[src/rtl/pic_cmd_sequencer.sv]
// ---------------------------------------------------------------------------
// pic_cmd_sequencer
//   Write-side command decoder for an 8259A-compatible PIC. Samples CPU write
//   cycles, walks the ICW1 -> ICW2 -> (ICW3) -> (ICW4) initialisation sequence
//   and then classifies OCW1/OCW2/OCW3 writes. Each accepted write latches the
//   data byte onto internal_bus and raises exactly one one-cycle strobe.
//
// Configuration macro:
//   PIC_CASCADE_EN  defined   : WAIT_ICW3 follows ICW2 when SNGL=0.
//                   undefined : no ICW3 stage, ICW3_WRITE tied low.
//
// Ports:
//   clk              in   system clock, rising edge
//   reset_n          in   asynchronous active-low reset
//   chip_select_n    in   CPU CS#, active low, synchronous to clk
//   write_enable_n   in   CPU WR#, active low, synchronous to clk
//   address          in   A0
//   data_bus_in      in   CPU data byte
//   internal_bus     out  latched write data, held until the next write
//   ICW1..4_WRITE    out  one-cycle initialisation command strobes
//   OCW1..3_WRITE    out  one-cycle operation command strobes
//   init_done        out  high while in READY
//   single_mode      out  ICW1 D1 (SNGL)
//   icw4_needed      out  ICW1 D0 (IC4)
// ---------------------------------------------------------------------------
module pic_cmd_sequencer (
    input  logic       clk,
    input  logic       reset_n,
    input  logic       chip_select_n,
    input  logic       write_enable_n,
    input  logic       address,
    input  logic [7:0] data_bus_in,
    output logic [7:0] internal_bus,
    output logic       ICW1_WRITE,
    output logic       ICW2_WRITE,
    output logic       ICW3_WRITE,
    output logic       ICW4_WRITE,
    output logic       OCW1_WRITE,
    output logic       OCW2_WRITE,
    output logic       OCW3_WRITE,
    output logic       init_done,
    output logic       single_mode,
    output logic       icw4_needed
);

    localparam logic [2:0] IDLE      = 3'd0;
    localparam logic [2:0] WAIT_ICW2 = 3'd1;
`ifdef PIC_CASCADE_EN
    localparam logic [2:0] WAIT_ICW3 = 3'd2;
`endif
    localparam logic [2:0] WAIT_ICW4 = 3'd3;
    localparam logic [2:0] READY     = 3'd4;

    logic [2:0] r_state;
    logic [2:0] w_next_state;

    logic       r_prev_wr_n;
    logic       r_prev_cs_n;
    logic       r_armed;
    logic       r_addr;
    logic [7:0] r_data;
    logic [7:0] r_bus;
    logic       r_single;
    logic       r_icw4;

    logic       r_icw1_wr, r_icw2_wr, r_icw4_wr;
    logic       r_ocw1_wr, r_ocw2_wr, r_ocw3_wr;
    logic       w_icw1_wr, w_icw2_wr, w_icw4_wr;
    logic       w_ocw1_wr, w_ocw2_wr, w_ocw3_wr;
`ifdef PIC_CASCADE_EN
    logic       r_icw3_wr;
    logic       w_icw3_wr;
`endif

    logic       w_write_event;
    logic       w_accept;

    // WR# rising edge with CS# low on the last low sample. r_armed blocks a
    // write whose low phase straddled reset: WR# must be seen high at least
    // once after reset before any rising edge can commit.
    assign w_write_event = write_enable_n & ~r_prev_wr_n & ~r_prev_cs_n & r_armed;

    always_comb begin
        w_next_state = r_state;
        w_accept     = 1'b0;
        w_icw1_wr    = 1'b0;
        w_icw2_wr    = 1'b0;
        w_icw4_wr    = 1'b0;
        w_ocw1_wr    = 1'b0;
        w_ocw2_wr    = 1'b0;
        w_ocw3_wr    = 1'b0;
`ifdef PIC_CASCADE_EN
        w_icw3_wr    = 1'b0;
`endif
        if (w_write_event) begin
            if (!r_addr && r_data[4]) begin
                // ICW1 restarts initialisation from any state
                w_icw1_wr    = 1'b1;
                w_accept     = 1'b1;
                w_next_state = WAIT_ICW2;
            end else begin
                case (r_state)
                    WAIT_ICW2: if (r_addr) begin
                        w_icw2_wr = 1'b1;
                        w_accept  = 1'b1;
`ifdef PIC_CASCADE_EN
                        if (!r_single)   w_next_state = WAIT_ICW3;
                        else if (r_icw4) w_next_state = WAIT_ICW4;
                        else             w_next_state = READY;
`else
                        if (r_icw4)      w_next_state = WAIT_ICW4;
                        else             w_next_state = READY;
`endif
                    end
`ifdef PIC_CASCADE_EN
                    WAIT_ICW3: if (r_addr) begin
                        w_icw3_wr = 1'b1;
                        w_accept  = 1'b1;
                        if (r_icw4) w_next_state = WAIT_ICW4;
                        else        w_next_state = READY;
                    end
`endif
                    WAIT_ICW4: if (r_addr) begin
                        w_icw4_wr    = 1'b1;
                        w_accept     = 1'b1;
                        w_next_state = READY;
                    end
                    READY: begin
                        // D4=0 here: D4=1 with A0=0 was taken as ICW1 above
                        w_accept = 1'b1;
                        if (r_addr)          w_ocw1_wr = 1'b1;
                        else if (!r_data[3]) w_ocw2_wr = 1'b1;
                        else                 w_ocw3_wr = 1'b1;
                    end
                    default: ;
                endcase
            end
        end
    end

    always_ff @(posedge clk or negedge reset_n) begin
        if (!reset_n) begin
            r_state     <= IDLE;
            r_prev_wr_n <= 1'b1;
            r_prev_cs_n <= 1'b1;
            r_armed     <= 1'b0;
            r_addr      <= 1'b0;
            r_data      <= '0;
            r_bus       <= '0;
            r_single    <= 1'b0;
            r_icw4      <= 1'b0;
            r_icw1_wr   <= 1'b0;
            r_icw2_wr   <= 1'b0;
            r_icw4_wr   <= 1'b0;
            r_ocw1_wr   <= 1'b0;
            r_ocw2_wr   <= 1'b0;
            r_ocw3_wr   <= 1'b0;
`ifdef PIC_CASCADE_EN
            r_icw3_wr   <= 1'b0;
`endif
        end else begin
            r_prev_wr_n <= write_enable_n;
            r_prev_cs_n <= chip_select_n;
            if (write_enable_n) r_armed <= 1'b1;
            if (!chip_select_n && !write_enable_n) begin
                r_addr <= address;
                r_data <= data_bus_in;
            end
            r_state   <= w_next_state;
            r_icw1_wr <= w_icw1_wr;
            r_icw2_wr <= w_icw2_wr;
            r_icw4_wr <= w_icw4_wr;
            r_ocw1_wr <= w_ocw1_wr;
            r_ocw2_wr <= w_ocw2_wr;
            r_ocw3_wr <= w_ocw3_wr;
`ifdef PIC_CASCADE_EN
            r_icw3_wr <= w_icw3_wr;
`endif
            if (w_accept) r_bus <= r_data;
            if (w_icw1_wr) begin
                r_single <= r_data[1];
                r_icw4   <= r_data[0];
            end
        end
    end

    assign internal_bus = r_bus;
    assign ICW1_WRITE   = r_icw1_wr;
    assign ICW2_WRITE   = r_icw2_wr;
    assign ICW4_WRITE   = r_icw4_wr;
    assign OCW1_WRITE   = r_ocw1_wr;
    assign OCW2_WRITE   = r_ocw2_wr;
    assign OCW3_WRITE   = r_ocw3_wr;
`ifdef PIC_CASCADE_EN
    assign ICW3_WRITE   = r_icw3_wr;
`else
    assign ICW3_WRITE   = 1'b0;
`endif
    assign init_done    = (r_state == READY);
    assign single_mode  = r_single;
    assign icw4_needed  = r_icw4;

endmodule
[config.mk]
export PLATFORM = asap7
export DESIGN_NAME = pic_cmd_sequencer
export DESIGN_NICKNAME = d
export VERILOG_FILES = /design/src/rtl/pic_cmd_sequencer.sv
export SDC_FILE = /design/constraint.sdc
export NUM_CORES = 1
export LEC_CHECK = 0
export BUFFER_PORTS_ARGS = -buffer_cell BUFx4_ASAP7_75t_R
export CAP_MARGIN = 20
export CORE_UTILIZATION = 53
export CORNER = TC
export CTS_BUF_LIST = BUFx2_ASAP7_75t_R BUFx4_ASAP7_75t_R BUFx8_ASAP7_75t_R
export DETAILED_ROUTE_END_ITERATION = 12
export PLACE_DENSITY = 0.86
export SLEW_MARGIN = 5
export SYNTH_ARGS = -nofsm -noshare
export SYNTH_HDL_FRONTEND = slang
export SYNTH_SLANG_ARGS = --single-unit
[constraint.sdc]
# times in ps, capacitances in fF
create_clock -name clk -period 590 [get_ports clk]
set_clock_uncertainty 5 [all_clocks]
set_input_delay 118 -clock clk [delete_from_list [all_inputs] [get_ports clk]]
set_output_delay 118 -clock clk [all_outputs]
set_load 2 [all_outputs]
==> results of run 1 <==
==> Yosys cell counts <==
library cell	number
DFFASRHQNx1	31
INVx1	24
AO21x1	10
AND2x2	9
NOR2x1	9
AOI22x1	7
AND3x1	4
AND5x1	3
NAND2x1	3
OA21x2	3
OR3x1	3
BUFx2	2
BUFx3	2
OR3x2	2
AND2x4	1
AO31x2	1
AO32x2	1
BUFx6f	1
INVx5	1
NAND3x1	1
NAND3x2	1
NOR2x2	1
OAI21x1	1
OAI22x1	1
OR2x2	1
TIEHIx1	1
TIELOx1	1
==> where the power goes <==
part,switching (mW),internal (mW)
clock,0.0195,0.0215
combinational,0.0339,0.0371
sequential,0.0125,0.0746
total,0.0658,0.133
==> per-stage QoR <==
step	worst slack (ps)	std cells	hold WS [ps]	power, mW
after floorplan	324	155	50.2	0.134
after global placement	297	223	51.9	0.159
after detailed placement	295	223	52.4	0.160
after CTS	236	231	51.3	0.200
after global routing	229	231	53.2	0.206
final	238	231	50.8	0.199
==> sequential cells by signal (all words and copies together), names as in the netlist <==
name,count
r_data,8
OCW3_WRITE,1
ICW1_WRITE,1
ICW2_WRITE,1
ICW4_WRITE,1
single_mode,1
icw4_needed,1
r_armed,1
r_addr,1
r_prev_cs_n,1
OCW1_WRITE,1
OCW2_WRITE,1
internal_bus,8
r_state,3
r_prev_wr_n,1
==> cells in the final DEF, fill, tap and decap left out <==
cell type,synthesis,final
INVx1,24,24
NAND3x2,1,1
TIELOx1,1,1
NAND3x1,1,1
AO21x1,10,10
NAND2x1,3,3
OA21x2,3,3
BUFx4,0,29
AO32x2,1,1
NOR2x1,9,9
BUFx2,2,6
AO31x2,1,1
OR3x1,3,3
AND3x1,4,4
INVx5,1,1
TIEHIx1,1,31
AND2x2,9,9
DFFASRHQNx1,31,31
BUFx8,0,2
AND5x1,3,3
OR3x2,2,2
OAI21x1,1,1
AOI22x1,7,7
OR2x2,1,1
OAI22x1,1,1
NOR2x2,1,1
AND2x4,1,1
==> layout make-up <==
| type | count | share of cell area |
|---|---|---|
| Timing Repair Buffer | 29 | 0.114 |
| Sequential cell | 31 | 0.452 |
| Inverter | 25 | 0.0443 |
| Multi-Input combinational cell | 62 | 0.256 |
| Tie cell | 32 | 0.0538 |
| Tap cell | 44 | 0.0494 |
| Clock buffer | 8 | 0.0303 |
==> worst max-delay path by stage <==
stage,cells after the start,end
after floorplan,3,init_done
after global placement,4,init_done
after detailed placement,4,init_done
after CTS,4,init_done
after global routing,4,init_done
final,4,init_done
==> cells by family after synthesis <==
logic type             synth area share
AOI/OAI and AO/OA                 0.141
DFF                               0.584
buffers and inverters            0.0804
and+or+nand+nor                   0.191
other                           0.00435
==> critical path, delay by kind of cell (launching register included) <==
| kind | cells | cell delay [ps] |
|---|---|---|
| AND/OR/NAND/NOR | 1 | 51 |
| buffers and inverters | 3 | 54 |
| flip-flops | 1 | 76 |
==> layer usage <==
layer / wire, um / vias to the layer above / track usage
M7: 0 / - / 0
M6: 0 / 0 / 0
M5: 15 / 0 / 0.0318
M4: 23 / 21 / 0.0272
M3: 151 / 62 / 0.121
M2: 107 / 655 / 0.122
M1: - / 486 / -
==> flow_summary.json, run 1 <==
{
  "run_status": "finished, final reports clean",
  "tritoncts.num_buffers": 5,
  "route.antenna.remaining_nets": 0,
  "die_h_um": 8.16,
  "flow.area_growth_from_synthesis_pct": 29.2,
  "synth_warnings": 1,
  "syn_inst_count": 125,
  "clock_sink_count": 31,
  "portBuffers": 29,
  "slew_headroom": 0.755,
  "critical_path_peak_fanout": 5,
  "cp.arrival_ps": 229,
  "cts-resized-gates": 0,
  "drtIter0Drc": 17,
  "leakage_power_nw": 17.0,
  "core_area_um2": 36.2,
  "detailedRoute.firstPassIterationCount": 2,
  "layout_worst_path_cycle_share": 0.597,
  "hold_class": "reg -> reg",
  "cts_tree": "built",
  "yosysUniqueCellTypes": 27,
  "grt_start_max_net_pins": 32,
  "reg2regPathDepth": 3,
  "reg2reg_to": "internal_bus[1]$_DFFE_PN0P_",
  "first_global_vias": 1192,
  "slew_violations": 0,
  "finalCoreUtilization": 0.717,
  "post_synth_instance_area_um2": 20.1,
  "fillCellCount": 195,
  "timing.setup.critical_path_class": "reg -> out",
  "ff2ff_setup_slack_ps": 354,
  "final_layout_size_suffix_gt1_frac": 0.310,
  "holdCritStartpoint": "internal_bus[2]$_DFFE_PN0P_",
  "max_freq_mhz": 2840,
  "cell_depth_of_the_worst_hold_path": 1,
  "routed-via-count": 1224,
  "grt_first_pass_wirelength_um": 515,
  "synth_sequential_area_ratio": 0.584,
  "vias_per_cell": 5.30,
  "place.gp.congestion": 0.468,
  "placed_area_um2": 25.2,
  "cap_violations": 0,
  "post-dp-hpwl_um": 231,
  "power.density_mw_per_mm2": 7660,
  "crit_start": "r_state[1]$_DFFE_PN0P_",
  "worstHoldEndpoint": "internal_bus[2]$_DFFE_PN0P_",
  "groute.usage.overall": 0.0611,
  "area_share_of_the_largest_cell_type_after_synthesis": 0.584,
  "cpMaxStageDelayCell": "DFFASRHQNx1",
  "grt_remaining_overflow": 0,
  "post_drt_wl_per_cell_um": 1.29,
  "final_routed_drc_violation_total": 0,
  "setup_repair_after_global_routing_missed_its_margin": "false",
  "clock_tree.buffer_depth": 2,
  "synth_top_cell_by_area": "DFFASRHQNx1",
  "synth.top_cells.by_area": "DFFASRHQNx1, INVx1, AOI22x1",
  "cp_cell_sequence": "INVx1 > OR3x2 > INVx5 > BUFx4",
  "hold_viol": 0,
  "start_util": 0.555,
  "worst_slew_pin_slew_ps": 78.5,
  "post-cts-setup-buffer-count": 0,
  "cts-htree-levels": 2,
  "route.final.wire_length_um": 297,
  "fp-row-count": 22,
  "sequential_cell_area_um2": 11.8,
  "dieArea_um2": 66.6,
  "fin_crit_ps": 352,
  "design.final.nets": 199,
  "multi_input_comb_area_um2": 6.66,
  "reg_clk_slew_reported_paths_ps": 27,
  "fin_setup_tns_ps": 0,
  "postSynthAreaPerCell_um2": 0.161,
  "worstReg2RegStart": "r_addr$_DFFE_PN0P_",
  "io_pins": 31,
  "max_stage_delay_ps": 76,
  "clk_latency_ps": 50,
  "vdd.ir_drop.worst_mv": 2.51,
  "critical_path.startpoint_type": "flop",
  "postSynthRegisterBits": 31,
  "worstSetupEndpointType": "primary output",
  "die-width_um": 8.16,
  "setup-violations-final": 0,
  "antenna_cells_inserted": 0,
  "postLayoutCellArea_um2": 26.0,
  "cp.required_ps": 467,
  "root_buffer": "BUFx2",
  "post_cts_hold_buffer_count": 0
}
No activity file was read; power rests on OpenSTA's default activity.
==> run 2: changes to the inputs <==
--- a/config.mk
+++ b/config.mk
@@ -7,11 +7,11 @@
 export LEC_CHECK = 0
 export BUFFER_PORTS_ARGS = -buffer_cell BUFx4_ASAP7_75t_R
 export CAP_MARGIN = 20
-export CORE_UTILIZATION = 53
+export CORE_UTILIZATION = 51
 export CORNER = TC
 export CTS_BUF_LIST = BUFx2_ASAP7_75t_R BUFx4_ASAP7_75t_R BUFx8_ASAP7_75t_R
 export DETAILED_ROUTE_END_ITERATION = 12
-export PLACE_DENSITY = 0.86
+export PLACE_DENSITY = 0.87
 export SLEW_MARGIN = 5
 export SYNTH_ARGS = -nofsm -noshare
 export SYNTH_HDL_FRONTEND = slang
==> constraint.sdc (replaced) <==
# times in ps, capacitances in fF
create_clock -name clk -period 290 [get_ports clk]
set_clock_uncertainty 5 [all_clocks]
set_input_delay 58 -clock clk [delete_from_list [all_inputs] [get_ports clk]]
set_output_delay 58 -clock clk [all_outputs]
set_load 2 [all_outputs]
==> flow_summary.json, run 2 (synthesized netlist as in run 1, its figures left out) <==
{
  "run_status": "finished, final reports clean",
  "groute.usage.overall": 0.0630,
  "leakage_power_nw": 17.4,
  "core_area_um2": 36.9,
  "vdd.ir_drop.worst_mv": 4.95,
  "routed-via-count": 1267,
  "cts-resized-gates": 0,
  "cts-htree-levels": 2,
  "first_global_vias": 1231,
  "wl_m4_um": 32,
  "holdCritStartpoint": "chip_select_n",
  "cpMaxStageDelayCell": "DFFASRHQNx1",
  "route.m3.wl_um": 169,
  "clock_sink_count": 31,
  "cp.arrival_ps": 217,
  "fp-row-count": 22,
  "die-width_um": 8.28,
  "tritoncts.num_buffers": 5,
  "critical_path_peak_fanout": 5,
  "reg2regPathDepth": 3,
  "worst_slew_pin_slew_ps": 78.1,
  "timing.setup.critical_path_class": "reg -> out",
  "setup-violations-final": 0,
  "grt_start_max_net_pins": 32,
  "reg_clk_slew_reported_paths_ps": 31,
  "timing.final.ws_setup_ps": 9.66,
  "place.gp.congestion": 0.480,
  "max_freq_mhz": 3570,
  "flow.area_growth_from_synthesis_pct": 30.4,
  "fin_setup_tns_ps": 0,
  "setup_repair_after_global_routing_missed_its_margin": "false",
  "cap_violations": 0,
  "detailedRoute.firstPassIterationCount": 2,
  "max_stage_delay_ps": 65,
  "post_drt_wl_per_cell_um": 1.37,
  "vias_per_cell": 5.39,
  "sequential_cell_area_um2": 11.8,
  "route.final.wire_length_um": 322,
  "drtIter0Drc": 17,
  "fillCellCount": 183,
  "final_cell_mix": "DFFASRHQNx1, TIEHIx1, BUFx4",
  "die_h_um": 8.28,
  "final_layout_size_suffix_gt1_frac": 0.325,
  "final_routed_drc_violation_total": 0,
  "post_cts_hold_buffer_count": 0,
  "design.final.nets": 203,
  "portBuffers": 29,
  "totalPowerFinal_mw": 0.407,
  "power.density_mw_per_mm2": 15500,
  "clock_tree.buffer_depth": 2,
  "wl_m2_um": 103,
  "multi_input_comb_area_um2": 6.66,
  "io_pins": 31,
  "cts_tree": "built",
  "fin_crit_ps": 280,
  "grt_first_pass_wirelength_um": 540,
  "route.antenna.remaining_nets": 0,
  "hold_class": "in -> reg",
  "clk_latency_ps": 51,
  "cp_cell_sequence": "INVx1 > OR3x2 > INVx5 > BUFx4",
  "worstSetupEndpointType": "primary output",
  "reg2reg_to": "internal_bus[1]$_DFFE_PN0P_",
  "critical_path.startpoint_type": "flop",
  "hold_viol": 0,
  "ff2ff_setup_slack_ps": 50,
  "layout_worst_path_cycle_share": 0.967,
  "cell_depth_of_the_worst_hold_path": 1,
  "grt_remaining_overflow": 0,
  "post-dp-hpwl_um": 252,
  "dieArea_um2": 68.6,
  "root_buffer": "BUFx2",
  "slew_violations": 0,
  "cp.required_ps": 227,
  "antenna_cells_inserted": 0,
  "start_util": 0.545,
  "pre_cts_ws_ps": 53.3,
  "worstReg2RegStart": "r_addr$_DFFE_PN0P_",
  "worstHoldEndpoint": "r_prev_cs_n$_DFF_PN1_",
  "slew_headroom": 0.756
}
## run 2: how the worst max path moves through the flow
| stage | startpoint | end | cells after the start |
|---|---|---|---|
| finish | r_state[0]$_DFFE_PN0P_ | init_done | 4 |
| global route | r_state[0]$_DFFE_PN0P_ | init_done | 4 |
| CTS | r_state[0]$_DFFE_PN0P_ | init_done | 4 |
| detailed placement | r_state[1]$_DFFE_PN0P_ | init_done | 4 |
| global placement | r_state[1]$_DFFE_PN0P_ | init_done | 4 |
| floorplan | r_state[1]$_DFFE_PN0P_ | internal_bus[3]$_DFFE_PN0P_ | 4 |
## run 2: worst max-delay path: cells and delay by family (launching register included)
kind	cells	cell delay (ps)
and+or+nand+nor	1	46
buffers and inverters	3	54
DFF	1	65
## run 2: repair_timing
action                                  in CTS  in global routing
setup buffers                                2                  2
gates cloned                                 0                  0
endpoints found under the setup margin       1                  1
pin swaps                                    1                  1
## run 2: report_power, final
part	internal [mW]	switching (mW)
logic	0.0831	0.0755
registers	0.152	0.0233
clock network	0.0313	0.0428
## run 2: routing by layer
layer  share of wire  vias to the layer above  global-route usage
M7                 0                        -                   0
M6                 0                        0                   0
M5             0.050                        0              0.0319
M4             0.099                       22              0.0256
M3              0.52                       78               0.130
M2              0.32                      673               0.122
M1                 -                      494                   -
## run 2: layout make-up
class / instances / share of cell area
Sequential cell: 31 / 0.448
Timing Repair Buffer: 33 / 0.126
Inverter: 25 / 0.0439
Clock buffer: 6 / 0.0206
Tap cell: 44 / 0.0489
Tie cell: 32 / 0.0534
Clock inverter: 2 / 0.00500
Multi-Input combinational cell: 62 / 0.254
## run 2: per-stage QoR
| stage | cells | instance area (um^2) | hold slack [ps] | utilization |
|---|---|---|---|---|
| 6_report | 235 | 26.2 | 8.65 | 0.711 |
| 5_1_grt | 235 | 26.2 | 4.53 | 0.711 |
| 4_1_cts | 233 | 26.1 | 6.71 | 0.706 |
| 3_5_place_dp | 223 | 25.2 | 53.7 | 0.683 |
| 3_3_place_gp | 223 | 25.2 | 51.9 | 0.683 |
| 2_1_floorplan | 155 | 21.4 | 26.3 | - |
==> run 3: changes to the inputs <==
--- a/config.mk
+++ b/config.mk
@@ -11,7 +11,7 @@
 export CORNER = TC
 export CTS_BUF_LIST = BUFx2_ASAP7_75t_R BUFx4_ASAP7_75t_R BUFx8_ASAP7_75t_R
 export DETAILED_ROUTE_END_ITERATION = 12
-export PLACE_DENSITY = 0.87
+export PLACE_DENSITY = 0.79
 export SLEW_MARGIN = 5
 export SYNTH_ARGS = -nofsm -noshare
 export SYNTH_HDL_FRONTEND = slang
==> flow_summary.json, run 3 (synthesized netlist as in run 1, its figures left out) <==
{
  "cts_tree": "built",
  "finalHoldWorstSlack_ps": 10.0,
  "core_area_um2": 36.9,
  "global_routing_usage_on_m4": 0.0286,
  "routed-via-count": 1268,
  "cts-htree-levels": 2,
  "drtIter0Drc": 16,
  "postLayoutCellArea_um2": 26.3,
  "cap_violations": 0,
  "leakage_power_nw": 17.4,
  "stdcell_count": 234,
  "run_status": "finished, final reports clean",
  "cp.arrival_ps": 219,
  "reg_clk_slew_reported_paths_ps": 27,
  "fin_crit_ps": 282,
  "worstReg2RegStart": "r_addr$_DFFE_PN0P_",
  "io_pins": 31,
  "power.density_mw_per_mm2": 15800,
  "layout_worst_path_cycle_share": 0.971,
  "worst_slew_pin_slew_ps": 81.7,
  "ff2ff_setup_slack_ps": 56,
  "final_layout_size_suffix_gt1_frac": 0.326,
  "dieArea_um2": 68.6,
  "final_routed_drc_violation_total": 0,
  "clock_tree.buffer_depth": 2,
  "reg2reg_to": "internal_bus[1]$_DFFE_PN0P_",
  "fp-row-count": 22,
  "clk_latency_ps": 50,
  "post_cts_hold_buffer_count": 0,
  "placed_area_um2": 25.2,
  "die-width_um": 8.28,
  "place_inst": 223,
  "portBuffers": 29,
  "post_drt_wl_per_cell_um": 1.31,
  "route.m3.wl_um": 151,
  "timing.final.ws_setup_ps": 8.33,
  "hold_class": "in -> async",
  "clock_sink_count": 31,
  "setup_repair_after_global_routing_missed_its_margin": "false",
  "critical_path.startpoint_type": "flop",
  "vdd.ir_drop.worst_mv": 5.10,
  "start_util": 0.545,
  "slew_violations": 0,
  "crit_start": "r_state[2]$_DFFE_PN0P_",
  "max_freq_mhz": 3550,
  "top_usage_layer": "M2",
  "flow.area_growth_from_synthesis_pct": 30.6,
  "first_global_vias": 1249,
  "reg2regPathDepth": 3,
  "critical_path.n_buffers_inverters": 2,
  "route.final.wire_length_um": 307,
  "tritoncts.num_buffers": 5,
  "cp_cell_sequence": "OR3x2 > INVx5 > BUFx4",
  "use_m2": 0.126,
  "detailedRoute.firstPassIterationCount": 2,
  "groute.usage.overall": 0.0623,
  "route.antenna.remaining_nets": 0,
  "crit_cells": 3,
  "critical_path_peak_fanout": 5,
  "wl_m2_um": 108,
  "grt_start_max_net_pins": 32,
  "antenna_cells_inserted": 0,
  "slew_headroom": 0.745,
  "setup-violations-final": 0,
  "die_h_um": 8.28,
  "totalPowerFinal_mw": 0.415,
  "hold_viol": 0,
  "final_cell_mix": "DFFASRHQNx1, TIEHIx1, BUFx4",
  "cp.required_ps": 227,
  "finalCoreUtilization": 0.712,
  "fin_setup_tns_ps": 0,
  "grt_first_pass_wirelength_um": 531,
  "grtUsagem3": 0.119,
  "grt_remaining_overflow": 0,
  "wl_m4_um": 30,
  "vias_per_cell": 5.42,
  "design.final.nets": 202,
  "worstSetupEndpointType": "primary output",
  "max_stage_delay_ps": 74,
  "cpMaxStageDelayCell": "DFFASRHQNx1",
  "pre_cts_ws_ps": 54.5,
  "cpLargestDelayFamily": "flip-flops",
  "post-dp-hpwl_um": 234,
  "root_buffer": "BUFx2",
  "place.gp.congestion": 0.492,
  "timing.setup.critical_path_class": "reg -> out",
  "fillCellCount": 187
}
[run 3: cell count changes in the layout (fill, tap and decap cells not counted)]
cell | previous run | this run
INVx1 | 24 | 23
BUFx3 | 4 | 3
INVx3 | 1 | 0
BUFx8 | 1 | 2
BUFx2 | 5 | 6
[run 3: power by group]
part	internal, mW	switching (mW)	total, mW
Sequential	0.152	0.0242	0.176
Clock	0.0438	0.0400	0.0838
Combinational	0.0816	0.0732	0.155
Total	0.277	0.137	0.415
[run 3: how the worst max path moves through the flow]
stage,slack [ps],end
final,8,init_done
after global routing,1,init_done
after CTS,3,init_done
after detailed placement,55,init_done
after global placement,57,init_done
after floorplan,73,internal_bus[3]$_DFFE_PN0P_
[run 3: repair_timing]
action                                 4_1_cts  5_1_grt
gates resized for setup                      0        1
setup endpoints to repair                    1        1
endpoints found under the hold margin        0        0
setup buffers                                1        2
pin swaps                                    0        1
[run 3: cell type report]
type                    count  area [um^2]  share of cell area
multi-input cells          62         6.66               0.254
clock buffers               8        0.787              0.0300
tie cells                  32         1.40              0.0533
flip-flops and latches     31         11.8               0.447
inverters                  25         1.17              0.0444
repair buffers             32         3.22               0.123
well taps                  44         1.28              0.0488
[run 3: worst register-to-register path, stage delays in order (launching register included)]
cell	delay [ps]
DFFASRHQNx1	88
OR3x2	61
AO31x2	41
AOI22x1	20
[run 3: layer usage]
metal | share of wire | vias up
M7 | 0 | -
M6 | 0 | 0
M5 | 0.052 | 0
M4 | 0.098 | 19
M3 | 0.49 | 71
M2 | 0.35 | 686
M1 | - | 492
